File: config.mk
export PLATFORM = ihp-sg13g2
export DESIGN_NAME = ex_muldiv_unit
export DESIGN_NICKNAME = d
export VERILOG_FILES = /design/src/rtl/ex_muldiv_unit.sv
export SDC_FILE = /design/constraint.sdc
export NUM_CORES = 1
export LEC_CHECK = 0
export ABC_AREA = 1
export CAP_MARGIN = 20
export CORE_MARGIN = 20
export CORE_UTILIZATION = 40
export DETAILED_ROUTE_END_ITERATION = 10
export DONT_BUFFER_PORTS = 1
export PLACE_DENSITY = 0.6
export SYNTH_ARGS = -nofsm -noshare
export SYNTH_HDL_FRONTEND = slang
export SYNTH_SLANG_ARGS = --single-unit
export TNS_END_PERCENT = 10
File: constraint.sdc
create_clock -name clk_i -period 5.1 [get_ports clk_i]
set_clock_uncertainty 0.15 [all_clocks]
set_input_delay 0.51 -clock clk_i [delete_from_list [all_inputs] [get_ports clk_i]]
set_output_delay 0.51 -clock clk_i [all_outputs]
set_load 0.01 [all_outputs]
File: src/rtl/ex_muldiv_unit.sv
// Iterative RV32M multiply/divide for the EX stage.
// Holds the pipeline via stall_o until the single DONE cycle.
module ex_muldiv_unit #(
  parameter int XLEN     = 32,
  parameter bit FAST_MUL = 1'b0
) (
  input  logic            clk_i,
  input  logic            rst_i,
  input  logic            flush_i,
  input  logic            start_i,
  input  logic [2:0]      op_i,
  input  logic [XLEN-1:0] rs1_i,
  input  logic [XLEN-1:0] rs2_i,
  output logic            stall_o,
  output logic            busy_o,
  output logic            done_o,
  output logic [XLEN-1:0] result_o
);

  localparam int CW = $clog2(XLEN);

  typedef enum logic [1:0] {
    S_IDLE,
    S_MUL,
    S_DIV,
    S_DONE
  } state_t;

  state_t state_q, state_d;

  logic [2:0]        op_q;
  logic [XLEN-1:0]   opd_q;
  logic [2*XLEN-1:0] acc_q, acc_d;
  logic [CW-1:0]     cnt_q, cnt_d;
  logic              neg_q, rneg_q;

  logic [XLEN-1:0]   res_d;
  logic              res_we;
  logic              load;

  // operand decode, only meaningful in IDLE
  logic            a_sgn, b_sgn;
  logic [XLEN-1:0] mag_a, mag_b;
  logic            is_div, div0, ovf;
  logic [XLEN-1:0] early_res;

  assign is_div = op_i[2];
  assign a_sgn  = rs1_i[XLEN-1] &
                  (op_i == 3'd1 || op_i == 3'd2 ||
                   op_i == 3'd4 || op_i == 3'd6);
  assign b_sgn  = rs2_i[XLEN-1] &
                  (op_i == 3'd1 || op_i == 3'd4 ||
                   op_i == 3'd6);
  assign mag_a  = a_sgn ? -rs1_i : rs1_i;
  assign mag_b  = b_sgn ? -rs2_i : rs2_i;
  assign div0   = is_div & (rs2_i == '0);
  assign ovf    = is_div & ~op_i[0] &
                  (rs1_i == {1'b1, {(XLEN-1){1'b0}}}) &
                  (rs2_i == '1);

  always_comb begin
    early_res = '0;
    if (div0)
      early_res = op_i[1] ? rs1_i : '1;
    else if (ovf)
      early_res = op_i[1] ? '0 : {1'b1, {(XLEN-1){1'b0}}};
  end

  // multiply step: acc = {partial, multiplier}
  logic [2*XLEN-1:0] mul_nxt;

  if (FAST_MUL) begin : g_fast
    assign mul_nxt = (2*XLEN)'(opd_q) *
                     (2*XLEN)'(acc_q[XLEN-1:0]);
  end else begin : g_seq
    logic [XLEN:0] sum;
    assign sum = {1'b0, acc_q[2*XLEN-1:XLEN]} +
                 (acc_q[0] ? {1'b0, opd_q} : '0);
    assign mul_nxt = {sum, acc_q[XLEN-1:1]};
  end

  // restoring divide step: acc = {rem, quo}
  logic [XLEN:0]     shl, trial;
  logic [2*XLEN-1:0] div_nxt;

  assign shl   = {acc_q[2*XLEN-1:XLEN], acc_q[XLEN-1]};
  assign trial = shl - {1'b0, opd_q};
  assign div_nxt = trial[XLEN] ?
    {shl[XLEN-1:0], acc_q[XLEN-2:0], 1'b0} :
    {trial[XLEN-1:0], acc_q[XLEN-2:0], 1'b1};

  logic [2*XLEN-1:0] prod_s;
  logic [XLEN-1:0]   mul_res, div_res, quo, rem;

  assign prod_s  = neg_q ? -mul_nxt : mul_nxt;
  assign mul_res = (op_q == 3'd0) ? prod_s[XLEN-1:0] :
                                    prod_s[2*XLEN-1:XLEN];
  assign quo     = div_nxt[XLEN-1:0];
  assign rem     = div_nxt[2*XLEN-1:XLEN];
  assign div_res = op_q[1] ? (rneg_q ? -rem : rem) :
                             (neg_q ? -quo : quo);

  always_comb begin
    state_d = state_q;
    cnt_d   = cnt_q;
    acc_d   = acc_q;
    res_d   = result_o;
    res_we  = 1'b0;
    load    = 1'b0;
    unique case (state_q)
      S_IDLE: begin
        if (start_i) begin
          if (div0 | ovf) begin
            state_d = S_DONE;
            res_d   = early_res;
            res_we  = 1'b1;
          end else begin
            load    = 1'b1;
            state_d = is_div ? S_DIV : S_MUL;
            cnt_d   = (FAST_MUL && !is_div) ?
                      '0 : CW'(XLEN-1);
          end
        end
      end
      S_MUL: begin
        acc_d = mul_nxt;
        if (cnt_q == '0) begin
          state_d = S_DONE;
          res_d   = mul_res;
          res_we  = 1'b1;
        end else begin
          cnt_d = cnt_q - 1'b1;
        end
      end
      S_DIV: begin
        acc_d = div_nxt;
        if (cnt_q == '0) begin
          state_d = S_DONE;
          res_d   = div_res;
          res_we  = 1'b1;
        end else begin
          cnt_d = cnt_q - 1'b1;
        end
      end
      S_DONE: state_d = S_IDLE;
    endcase
    // flush wins over start and suppresses the result write
    if (flush_i) begin
      state_d = S_IDLE;
      res_we  = 1'b0;
      load    = 1'b0;
    end
  end

  always_ff @(posedge clk_i or posedge rst_i) begin
    if (rst_i) state_q <= S_IDLE;
    else       state_q <= state_d;
  end

  always_ff @(posedge clk_i or posedge rst_i) begin
    if (rst_i) begin
      op_q     <= '0;
      opd_q    <= '0;
      acc_q    <= '0;
      cnt_q    <= '0;
      neg_q    <= 1'b0;
      rneg_q   <= 1'b0;
      result_o <= '0;
    end else begin
      cnt_q <= cnt_d;
      if (load) begin
        op_q   <= op_i;
        opd_q  <= is_div ? mag_b : mag_a;
        acc_q  <= {{XLEN{1'b0}}, is_div ? mag_a : mag_b};
        neg_q  <= a_sgn ^ b_sgn;
        rneg_q <= a_sgn;
      end else begin
        acc_q <= acc_d;
      end
      if (res_we) result_o <= res_d;
    end
  end

  assign busy_o  = (state_q == S_MUL) | (state_q == S_DIV);
  assign done_o  = (state_q == S_DONE);
  assign stall_o = busy_o |
                   ((state_q == S_IDLE) & start_i & ~flush_i);

endmodule
==> results of run 1 <==
## cell families after synthesis
kind of cell | count (synthesis)
DFF | 140
and+or+nand+nor | 1049
xor gates and xnor gates | 138
buffers and inverters | 497
muxes | 1
AOI/OAI and AO/OA | 709
## per-layer routing
layer   vias to the layer above  GRT usage  wire, um
Metal5                        -          0        58
Metal4                        8    0.00102      3320
Metal3                      535      0.182     36600
Metal2                     7797      0.239     35200
Metal1                     8505          -         -
## worst paths after layout
check	startpoint	to	slack, ns	depth (start not counted)
min	op_i[0]	op_q[0]	0.12	2
max in group asynchronous	rst_i	result_o[25]	3.34	6
max	acc_q[32]	result_o[18]	0.40	44
max reg2reg	acc_q[32]	result_o[18]	0.40	44
min in group asynchronous	rst_i	result_o[7]	0.22	1
min reg2reg	op_q[2]	op_q[2]	0.14	2
## worst max-delay path, delay by kind of cell (launching register included)
family / cells / cell delay [ns]
AND/OR/NAND/NOR: 36 / 3.47
buffers and inverters: 4 / 0.39
AO/OA/AOI/OAI: 4 / 0.38
flip-flops: 1 / 0.22
## sequential cells by signal (all words and copies together) (netlist names)
register  flops
result_o     32
rneg_q        1
opd_q        32
cnt_q         5
acc_q        64
op_q          3
neg_q         1
state_q       2
## layout make-up
class	instances	share of cell area
Sequential cell	140	0.236
Timing Repair Buffer	212	0.0558
Clock inverter	12	0.00224
Inverter	296	0.0571
Clock buffer	49	0.0517
Multi-Input combinational cell	1897	0.598
## cell usage in the layout (no fill, tap or decap), types with 4 or more instances in the layout
cell type	netlist	layout
nor4_1	4	4
buf_16	0	16
dfrbpq_1	140	140
nand3b_1	16	16
a221oi_1	20	20
a21o_1	22	22
and3_1	16	16
nor3_1	54	53
nor3_2	9	10
nor2_1	277	277
buf_2	22	16
inv_1	279	291
xor2_1	29	29
nand2b_1	39	39
inv_2	13	13
xnor2_1	109	109
a21oi_1	248	248
nor2b_1	45	45
and2_1	10	10
a21oi_2	4	4
nand2_1	379	378
nand4_1	16	16
a22oi_1	34	34
nor2_2	24	24
o21ai_1	381	381
nand3_1	125	125
nand2_2	28	29
buf_8	11	36
buf_1	148	192
## where the power goes
group	internal, W	switching (W)
clock	0.000938	0.000442
sequential	0.00205	0.000301
combinational	0.00175	0.00369
total	0.00474	0.00443
## repair_timing
| item | 4_1_cts | 5_1_grt |
|---|---|---|
| setup endpoints to repair | 0 | 12 |
| gates resized for setup | 0 | 3 |
| setup buffers | 0 | 9 |
## metrics by stage
stage / hold slack (ns) / instances / utilization / worst slack, ns
floorplan: 0.118 / 2534 / - / 1.19
global placement: 0.130 / 2535 / 0.406 / 0.334
detailed placement: 0.134 / 2536 / 0.406 / 0.253
CTS: 0.101 / 2597 / 0.429 / 0.190
global route: 0.0966 / 2606 / 0.431 / 0.0212
finish: 0.120 / 2606 / 0.431 / 0.396
==> impl_metrics.csv, run 1 <==
group,metric,value,unit
power,total_power,0.00917,W
die,pin_count,106,
synthesis,synth_commonest_cells,"o21ai_1, nand2_1, inv_1",
die,fp.dieH,303,um
worst_setup_path,crit_path_start_kind,"flop",
clocking,ctsHoldBuffers,0,
final_layout,multi_input_area,17400,um^2
synthesis,synth-compound-area-share,0.242,
sta,worst_pin_slew,0.499,ns
final_layout,diodes,0,
synthesis,yosysWarnings,1,
sta,drv_fanout,1,
die,die_x,303,um
drt,viasPerCell,6.46,
place,dp_hpwl,63300,um
flow_run,cap_viol_max_count,0,
drt,num_vias,16800,
sta,slew_viol_final,0,
power,ir_drop,7.26,mV
drt,totalWireLength,75200,um
place,portBuffers,0,
drt,drt_iter0_markers,1071,
worst_setup_path,crit_type,"flop to flop",
place,dpl_cell_area,27500,um^2
drt,wire_per_inst,28.8,um
run_status,status,"finished, violations left",
grt,grt_pass1_vias,16300,
sta,finalSetupViolCount,0,
sta,finalHoldViolCount,0,
final_layout,final-seq-area,6860,um^2
grt,grt_max_degree,78,
sta,max_freq,0.213,GHz
final_layout,final_area,29100,um^2
synthesis,synth_xor_area_frac,0.0722,
synthesis,synth-simple-area-share,0.312,
synthesis,yosysMostFrequentCell,"o21ai_1",
clocking,clockBufferDepth,3,
power,power_density,315,nW/um^2
synthesis,synth_top_cell_by_area,"dfrbpq_1",
synthesis,yosys-mux-area-fraction,0.000654,
synthesis,syn_avg_cell_area,10.9,um^2
worst_setup_path,path_max_fanout,5,
sta,period_share,0.922,
synthesis,synth.distinct_cells,36,
sta,fin_crit,4.70,ns
worst_setup_path,path_common_cell,"nand2_1",
worst_setup_path,critPathSlowestCell,"dfrbpq_1",
synthesis,synth_comb_area_leader,"simple AND/OR/NAND/NOR gates",
grt,track_usage,0.104,
synthesis,ys.flop_type,"dfrbpq_1",
clocking,clock_latency,0.39,ns
sta,tns,0,ns
power,leakage,2490,nW
place,place_congestion,0.546,
grt,antenna_found_initial,0,
die,tapCellCount,0,
drt,ant_nets,0,
synthesis,netlist_instances,2534,
clocking,root_buffer,"buf_8",
run_status,violations,"max-fanout violations",
worst_setup_path,crit_arrival,4.81,ns
clocking,htree_levels,5,
worst_setup_path,cpPeakStageDelay,0.22,ns
final_layout,drive_gt1_frac,0.0602,
synthesis,ys_top_cells_by_area,"dfrbpq_1, o21ai_1, nand2_1, a21oi_1, nor2_1",
grt,grt-ovfl-total,0,
drt,drc,0,
synthesis,synth_seq_area_share,0.247,
hold_path,hp-class,"input pin to flop",
grt,grt_pass1_wl,112000,um
synthesis,synth_top_area_share,0.247,
synthesis,syn_area,27700,um^2
final_layout,nets,2667,
die,core_area,67600,um^2
sta,rsz0062_at_grt,"false",
drt,first_pass_iters,5,
clocking,cts_num_sinks,140,
synthesis,yosys_register_bits,140,
die,rows,68,
sta,max_slew_margin,0.801,
die,dieArea,92000,um^2
clocking,clkSlewWorstSetupHoldPaths,0.03,ns
final_layout,syn_to_final_growth,4.98,%
clocking,cts_buffers,49,
die,initial_utilization,0.410,
worst_setup_path,cp.required,5.20,ns
clocking,cts_tree,"done",
worst_setup_path,endpoint_kind,"flop",
final_layout,fillCellCount,4482,
synthesis,syn-num-nets,2605,
(Power assumes the default switching activity.)
==> run 2: changes to the inputs <==
--- a/config.mk
+++ b/config.mk
@@ -5,7 +5,6 @@
 export SDC_FILE = /design/constraint.sdc
 export NUM_CORES = 1
 export LEC_CHECK = 0
-export ABC_AREA = 1
 export CAP_MARGIN = 20
 export CORE_MARGIN = 20
 export CORE_UTILIZATION = 40
==> run 2 against run 1 <==
Compared with the run above:
- the run still ends with max-fanout violations unresolved
- utilization decreased by 0.89 points
- first-iteration DRC count rose by 35%
- flip-flop and latch count did not move
- register-to-register slack better by 0.26 ns
- worst setup slack improved by 0.26 ns
==> impl_metrics.csv, run 2 <==
group,metric,value,unit
run_status,status,"finished, violations left",
run_status,violations,"max-fanout violations",
synthesis,yosysWarnings,1,
sta,tns,0,ns
synthesis,synth_xor_area_frac,0.126,
sta,finalHoldViolCount,0,
final_layout,diodes,0,
die,die_x,326,um
sta,finalSetupViolCount,0,
worst_setup_path,endpoint_kind,"flop",
grt,grt_max_degree,114,
worst_setup_path,cp.required,5.11,ns
synthesis,synth-compound-area-share,0.224,
drt,wire_per_inst,32.5,um
synthesis,yosysMostFrequentCell,"nand2_1",
synthesis,ys.flop_type,"dfrbpq_1",
synthesis,synth-simple-area-share,0.300,
hold_path,hp-class,"input pin to flop",
synthesis,syn-num-nets,2873,
drt,dr_wl_metal3,40800,um
power,leakage,3020,nW
final_layout,drive_gt1_frac,0.0246,
clocking,clock_latency,0.30,ns
drt,metal2_length,41100,um
clocking,cts_buffers,49,
sta,slew_viol_final,0,
place,dp_hpwl,73700,um
power,comb_power_share,0.533,
synthesis,synth_commonest_cells,"nand2_1, o21ai_1, buf_1",
clocking,htree_levels,5,
power,clkPwrFrac,0.220,
die,tapCellCount,0,
sta,max_freq,0.225,GHz
synthesis,ys_top_cells_by_area,"dfrbpq_1, xnor2_1, o21ai_1, nand2_1, buf_1",
clocking,cts_resized,0,
drt,first_pass_iters,5,
clocking,postCtsSetupBuffers,0,
grt,use_metal4,0.00706,
grt,grt_pass1_vias,18500,
synthesis,synth_seq_area_share,0.210,
synthesis,syn_avg_cell_area,11.7,um^2
drt,num_vias,19500,
grt,grt_busiest_layer,"Metal2",
power,swShare,0.433,
final_layout,final-seq-area,6860,um^2
synthesis,yosys-mux-area-fraction,0.0294,
grt,track_usage,0.106,
synthesis,synth_top_cell_by_area,"dfrbpq_1",
place,place_congestion,0.549,
synthesis,netlist_instances,2802,
place,portBuffers,0,
synthesis,synth.distinct_cells,34,
worst_setup_path,crit_type,"flop to flop",
power,p_sw,0.00375,W
synthesis,yosys_register_bits,140,
clocking,cts_num_sinks,140,
power,power_frac_seq,0.247,
grt,grt-ovfl-total,0,
final_layout,reg_top3,"acc_q: 64 flops, opd_q: 32 flops, result_o: 32 flops",
clocking,root_buffer,"buf_16",
grt,antenna_found_initial,0,
die,dieArea,106000,um^2
final_layout,fin_util,0.422,
final_layout,largest_reg_flops,64,
clocking,ctsHoldBuffers,0,
worst_setup_path,crit_arrival,4.45,ns
die,core_area,79900,um^2
final_layout,regMostFlops,"acc_q",
sta,worst_pin_slew,0.720,ns
die,fp.dieH,326,um
final_layout,final_common_cell,"nand2_1",
final_layout,multi_input_area,22200,um^2
drt,drt_iter0_markers,1442,
power,intPower,0.00490,W
drt,ant_nets,0,
die,rows,74,
synthesis,synth_top_area_share,0.210,
final_layout,syn_to_final_growth,3.00,%
die,initial_utilization,0.409,
clocking,cts_tree,"done",
sta,rsz0062_at_grt,"false",
synthesis,synth_comb_area_leader,"simple AND/OR/NAND/NOR gates",
synthesis,syn_area,32700,um^2
clocking,clockBufferDepth,3,
final_layout,nets,2790,
grt,grt_pass1_wl,132000,um
clocking,clkSlewWorstSetupHoldPaths,0.02,ns
worst_setup_path,path_max_fanout,8,
flow_run,cap_viol_max_count,0,
drt,drc,0,
drt,totalWireLength,88700,um
drt,viasPerCell,7.14,
grt,grtUsagemetal3,0.173,
die,pin_count,106,
power,ir_drop,10.7,mV
power,power_density,257,nW/um^2
sta,period_share,0.871,
drt,wl_metal4,6470,um
worst_setup_path,crit_path_start_kind,"flop",
grt,grt.metal2_usage,0.253,
sta,max_slew_margin,0.713,
sta,drv_fanout,1,
final_layout,final_cell_mix,"nand2_1, o21ai_1, nor2_1",
final_layout,fillCellCount,5155,
sta,fin_crit,4.44,ns
## run 2: final timing paths
kind / from / end / slack (ns) / cells past startpoint
max in group asynchronous: rst_i / opd_q[12] / 3.40 / 5
setup / recovery: opd_q[1] / result_o[30] / 0.66 / 20
hold / removal: flush_i / state_q[1] / 0.12 / 1
hold reg to reg: opd_q[19] / opd_q[19] / 0.15 / 2
setup reg to reg: opd_q[1] / result_o[30] / 0.66 / 20
min in group asynchronous: rst_i / state_q[1] / 0.36 / 1
## run 2: per-stage QoR
step / worst slack (ns) / hold WS [ns] / instances / power [W] / instance area [um^2]
global placement: 0.873 / 0.141 / 2668 / 0.00658 / 31400
CTS: 0.827 / 0.0739 / 2729 / 0.00858 / 33700
floorplan: 1.63 / 0.137 / 2802 / 0.00560 / 32700
detailed placement: 0.783 / 0.147 / 2668 / 0.00663 / 31400
global route: 0.353 / 0.0819 / 2729 / 0.00918 / 33700
finish: 0.659 / 0.122 / 2729 / 0.00865 / 33700
## run 2: layout make-up
class                   instances  share of cell area
flip-flops and latches        140               0.204
multi-input cells            2183               0.660
clock buffers                  49              0.0660
inverters                     108              0.0174
repair buffers                237              0.0512
clock inverters                12             0.00194
## run 2: power by group through the flow
stage                     Combinational [W]  Clock (W)  Sequential (W)
after global routing                0.00505    0.00196         0.00217
after floorplan                     0.00372          0         0.00188
final                               0.00461    0.00190         0.00213
after detailed placement            0.00449          0         0.00214
after CTS                           0.00454    0.00191         0.00213
after global placement              0.00445          0         0.00213
## run 2: cell families (layout without fill, tap and decap cells)
kind of cell | count (synthesis) | count (layout)
simple gates | 1125 | 1125
compound gates | 720 | 720
buf+inv | 479 | 406
xor+xnor | 285 | 285
flops | 140 | 140
mux | 53 | 53
## run 2: worst max-delay path: stages, from the launching register on
cell and delay [ns]:
dfrbpq_1 0.28, buf_1 0.20, nor2b_1 0.06, a21oi_1 0.13, o21ai_1 0.18, o21ai_1 0.19
a21o_1 0.17, nand2_1 0.08, a221oi_1 0.47, mux2_1 0.33, nand2_1 0.14, buf_1 0.15
buf_1 0.16, nand4_1 0.14, nand3_1 0.14, and4_1 0.29, nand4_1 0.37, nor4_1 0.36
nor4_1 0.12, mux2_1 0.13, a221oi_1 0.08
## run 2: routing by layer
metal   up-vias  share of wire
Metal5        -         0.0035
Metal4       11          0.073
Metal3      857           0.46
Metal2     9190           0.46
Metal1     9433              -
==> run 3: changes to the inputs <==
--- a/config.mk
+++ b/config.mk
@@ -5,7 +5,6 @@
 export SDC_FILE = /design/constraint.sdc
 export NUM_CORES = 1
 export LEC_CHECK = 0
-export CAP_MARGIN = 20
 export CORE_MARGIN = 20
 export CORE_UTILIZATION = 40
 export DETAILED_ROUTE_END_ITERATION = 10
==> constraint.sdc (replaced) <==
create_clock -name clk_i -period 5.1 [get_ports clk_i]
set_clock_uncertainty 0.15 [all_clocks]
set_input_delay 0.255 -clock clk_i [delete_from_list [all_inputs] [get_ports clk_i]]
set_output_delay 0.255 -clock clk_i [all_outputs]
set_load 0.01 [all_outputs]
==> run 3 against run 2 <==
Compared with the run above:
- the flow still finishes with violations (max-fanout violations)
- routed wire length up 3.6%
- non-clock buffer count up 56
- worst setup slack worse by 0.073 ns
- cell area up 2.7%
- combinational power up 2%
- largest cell class unchanged
==> impl_metrics.csv, run 3 (same netlist as run 2, synthesis figures left out) <==
group,metric,value,unit
worst_setup_path,critPathSlowestCell,"dlygate4sd3_1",
final_layout,fillCellCount,5097,
sta,finalSetupViolCount,0,
worst_setup_path,endpoint_kind,"flop",
die,rows,74,
die,core_area,79900,um^2
sta,tns,0,ns
sta,worst_pin_slew,0.953,ns
drt,metal2_length,41900,um
drt,drc,0,
final_layout,final_common_cell,"nand2_1",
clocking,cts_tree,"done",
power,p_sw,0.00382,W
hold_path,holdCritStartpoint,"op_i[2]",
final_layout,regMostFlops,"acc_q",
die,initial_utilization,0.409,
final_layout,nets,2846,
clocking,clock_latency,0.34,ns
die,die_x,326,um
sta,slew_viol_final,0,
drt,ant_nets,0,
power,power_frac_seq,0.242,
final_layout,syn_to_final_growth,5.79,%
drt,first_pass_iters,5,
worst_setup_path,worstPathCellList,"buf_1 > buf_1 > buf_1 > buf_1 > buf_1 > a21oi_1 > or4_1 > nor3_1 > a21o_1 > o21ai_1 > nor2_1 > o21ai_1 > a21o_1 > a21oi_1 > xnor2_1 > nand4_1 > and4_1 > a221oi_1 > a22oi_1 > o21ai_1 > mux2_1 > dlygate4sd3_1",
power,comb_power_share,0.538,
final_layout,final_area,34600,um^2
sta,fin_crit,4.51,ns
sta,rsz0062_at_grt,"false",
worst_setup_path,r2r_start,"acc_q[0]",
drt,dr_wl_metal3,42100,um
grt,grt_pass1_wl,135000,um
grt,grt_max_degree,114,
worst_setup_path,crit_arrival,4.59,ns
power,ir_drop,7.78,mV
grt,grt_pass1_vias,18700,
sta,finalHoldViolCount,0,
worst_setup_path,cpPeakStageDelay,0.36,ns
clocking,clockBufferDepth,3,
worst_setup_path,cp.required,5.18,ns
sta,max_freq,0.222,GHz
final_layout,largest_reg_flops,64,
die,dieArea,106000,um^2
worst_setup_path,crit_type,"flop to flop",
drt,wire_per_inst,33.0,um
sta,drv_fanout,2,
worst_setup_path,path_max_fanout,8,
place,place_congestion,0.560,
die,pin_count,106,
final_layout,drive_gt1_frac,0.0251,
worst_setup_path,crit_path_start_kind,"flop",
place,portBuffers,0,
clocking,htree_levels,5,
final_layout,diodes,0,
power,total_power,0.00875,W
final_layout,final-seq-area,6860,um^2
worst_setup_path,path_common_cell,"buf_1",
clocking,cts_num_sinks,140,
grt,track_usage,0.109,
grt,antenna_found_initial,0,
clocking,cts_resized,0,
worst_setup_path,critPathLaunch,"acc_q[0]",
sta,max_slew_margin,0.620,
drt,wl_metal4,7580,um
grt,grtUsagemetal3,0.178,
drt,viasPerCell,7.18,
drt,drt_iter0_markers,1406,
place,dpl_cell_area,31500,um^2
power,clkPwrFrac,0.220,
clocking,clkSlewWorstSetupHoldPaths,0.02,ns
drt,num_vias,20000,
power,intPower,0.00493,W
clocking,root_buffer,"buf_16",
power,power_density,253,nW/um^2
sta,whs,0.00592,ns
run_status,violations,"max-fanout violations",
grt,grt-ovfl-total,0,
die,fp.dieH,326,um
grt,grt.metal2_usage,0.256,
grt,grt_busiest_layer,"Metal2",
clocking,cts_buffers,49,
power,leakage,2980,nW
final_layout,final_cell_mix,"nand2_1, o21ai_1, nor2_1",
run_status,status,"finished, violations left",
grt,use_metal4,0.00901,
drt,totalWireLength,91900,um
place,dp_hpwl,74600,um
final_layout,multi_input_area,22200,um^2
power,swShare,0.436,
flow_run,cap_viol_max_count,0,
die,tapCellCount,0,
hold_path,hp-class,"input pin to flop",
sta,period_share,0.885,
final_layout,reg_top3,"acc_q: 64 flops, opd_q: 32 flops, result_o: 32 flops",
-- run 3: cell types whose count changed in the layout (fill, tap and decap cells not counted) --
| cell | before | now |
|---|---|---|
| dlygate4sd3_1 | 0 | 50 |
| buf_1 | 234 | 237 |
| buf_4 | 0 | 2 |
| buf_16 | 49 | 50 |
-- run 3: power by group through the flow --
stage	Sequential [W]	Clock [W]	Combinational (W)
floorplan	0.00188	0	0.00372
global placement	0.00211	0	0.00450
detailed placement	0.00212	0	0.00455
CTS	0.00211	0.00192	0.00459
global route	0.00214	0.00199	0.00513
finish	0.00212	0.00192	0.00471
-- run 3: metal layers --
layer   share of wire  vias to the layer above
Metal1              -                     9537
Metal2           0.46                     9475
Metal3           0.46                      959
Metal4          0.083                       19
Metal5         0.0028                        -
-- run 3: final cells by class --
class / instances / share of cell area
clock buffers: 49 / 0.0642
multi-input cells: 2183 / 0.642
inverters: 108 / 0.0170
clock inverters: 12 / 0.00189
flip-flops and latches: 140 / 0.198
repair buffers: 293 / 0.0762
-- run 3: per-stage QoR --
step	util	setup slack [ns]	instances
after floorplan	-	1.63	2802
after global routing	0.433	0.321	2785
after global placement	0.394	0.874	2673
after detailed placement	0.394	0.802	2673
after CTS	0.423	0.802	2739
final	0.433	0.586	2785
-- run 3: path summary, 6_finish.rpt --
path	to	slack, ns	depth (start not counted)
setup / recovery	result_o[26]	0.59	22
hold / removal	opd_q[0]	0.006	2
max in group asynchronous	result_o[6]	3.46	6
setup reg to reg	result_o[26]	0.59	22
hold reg to reg	opd_q[2]	0.16	2
min in group asynchronous	cnt_q[3]	0.19	2
-- run 3: critical path: cells and delay by family (launching register included) --
kind | cells | cell delay, ns
and+or+nand+nor | 5 | 1.13
muxes | 1 | 0.12
buffers and inverters | 6 | 1.22
xor gates and xnor gates | 1 | 0.27
DFF | 1 | 0.22
AOI/OAI and AO/OA | 9 | 1.32
-- run 3: timing repair --
| item | in CTS | in global routing |
|---|---|---|
| hold endpoints to repair | 6 | 51 |
| setup buffers | 0 | 0 |
| hold buffers | 5 | 46 |
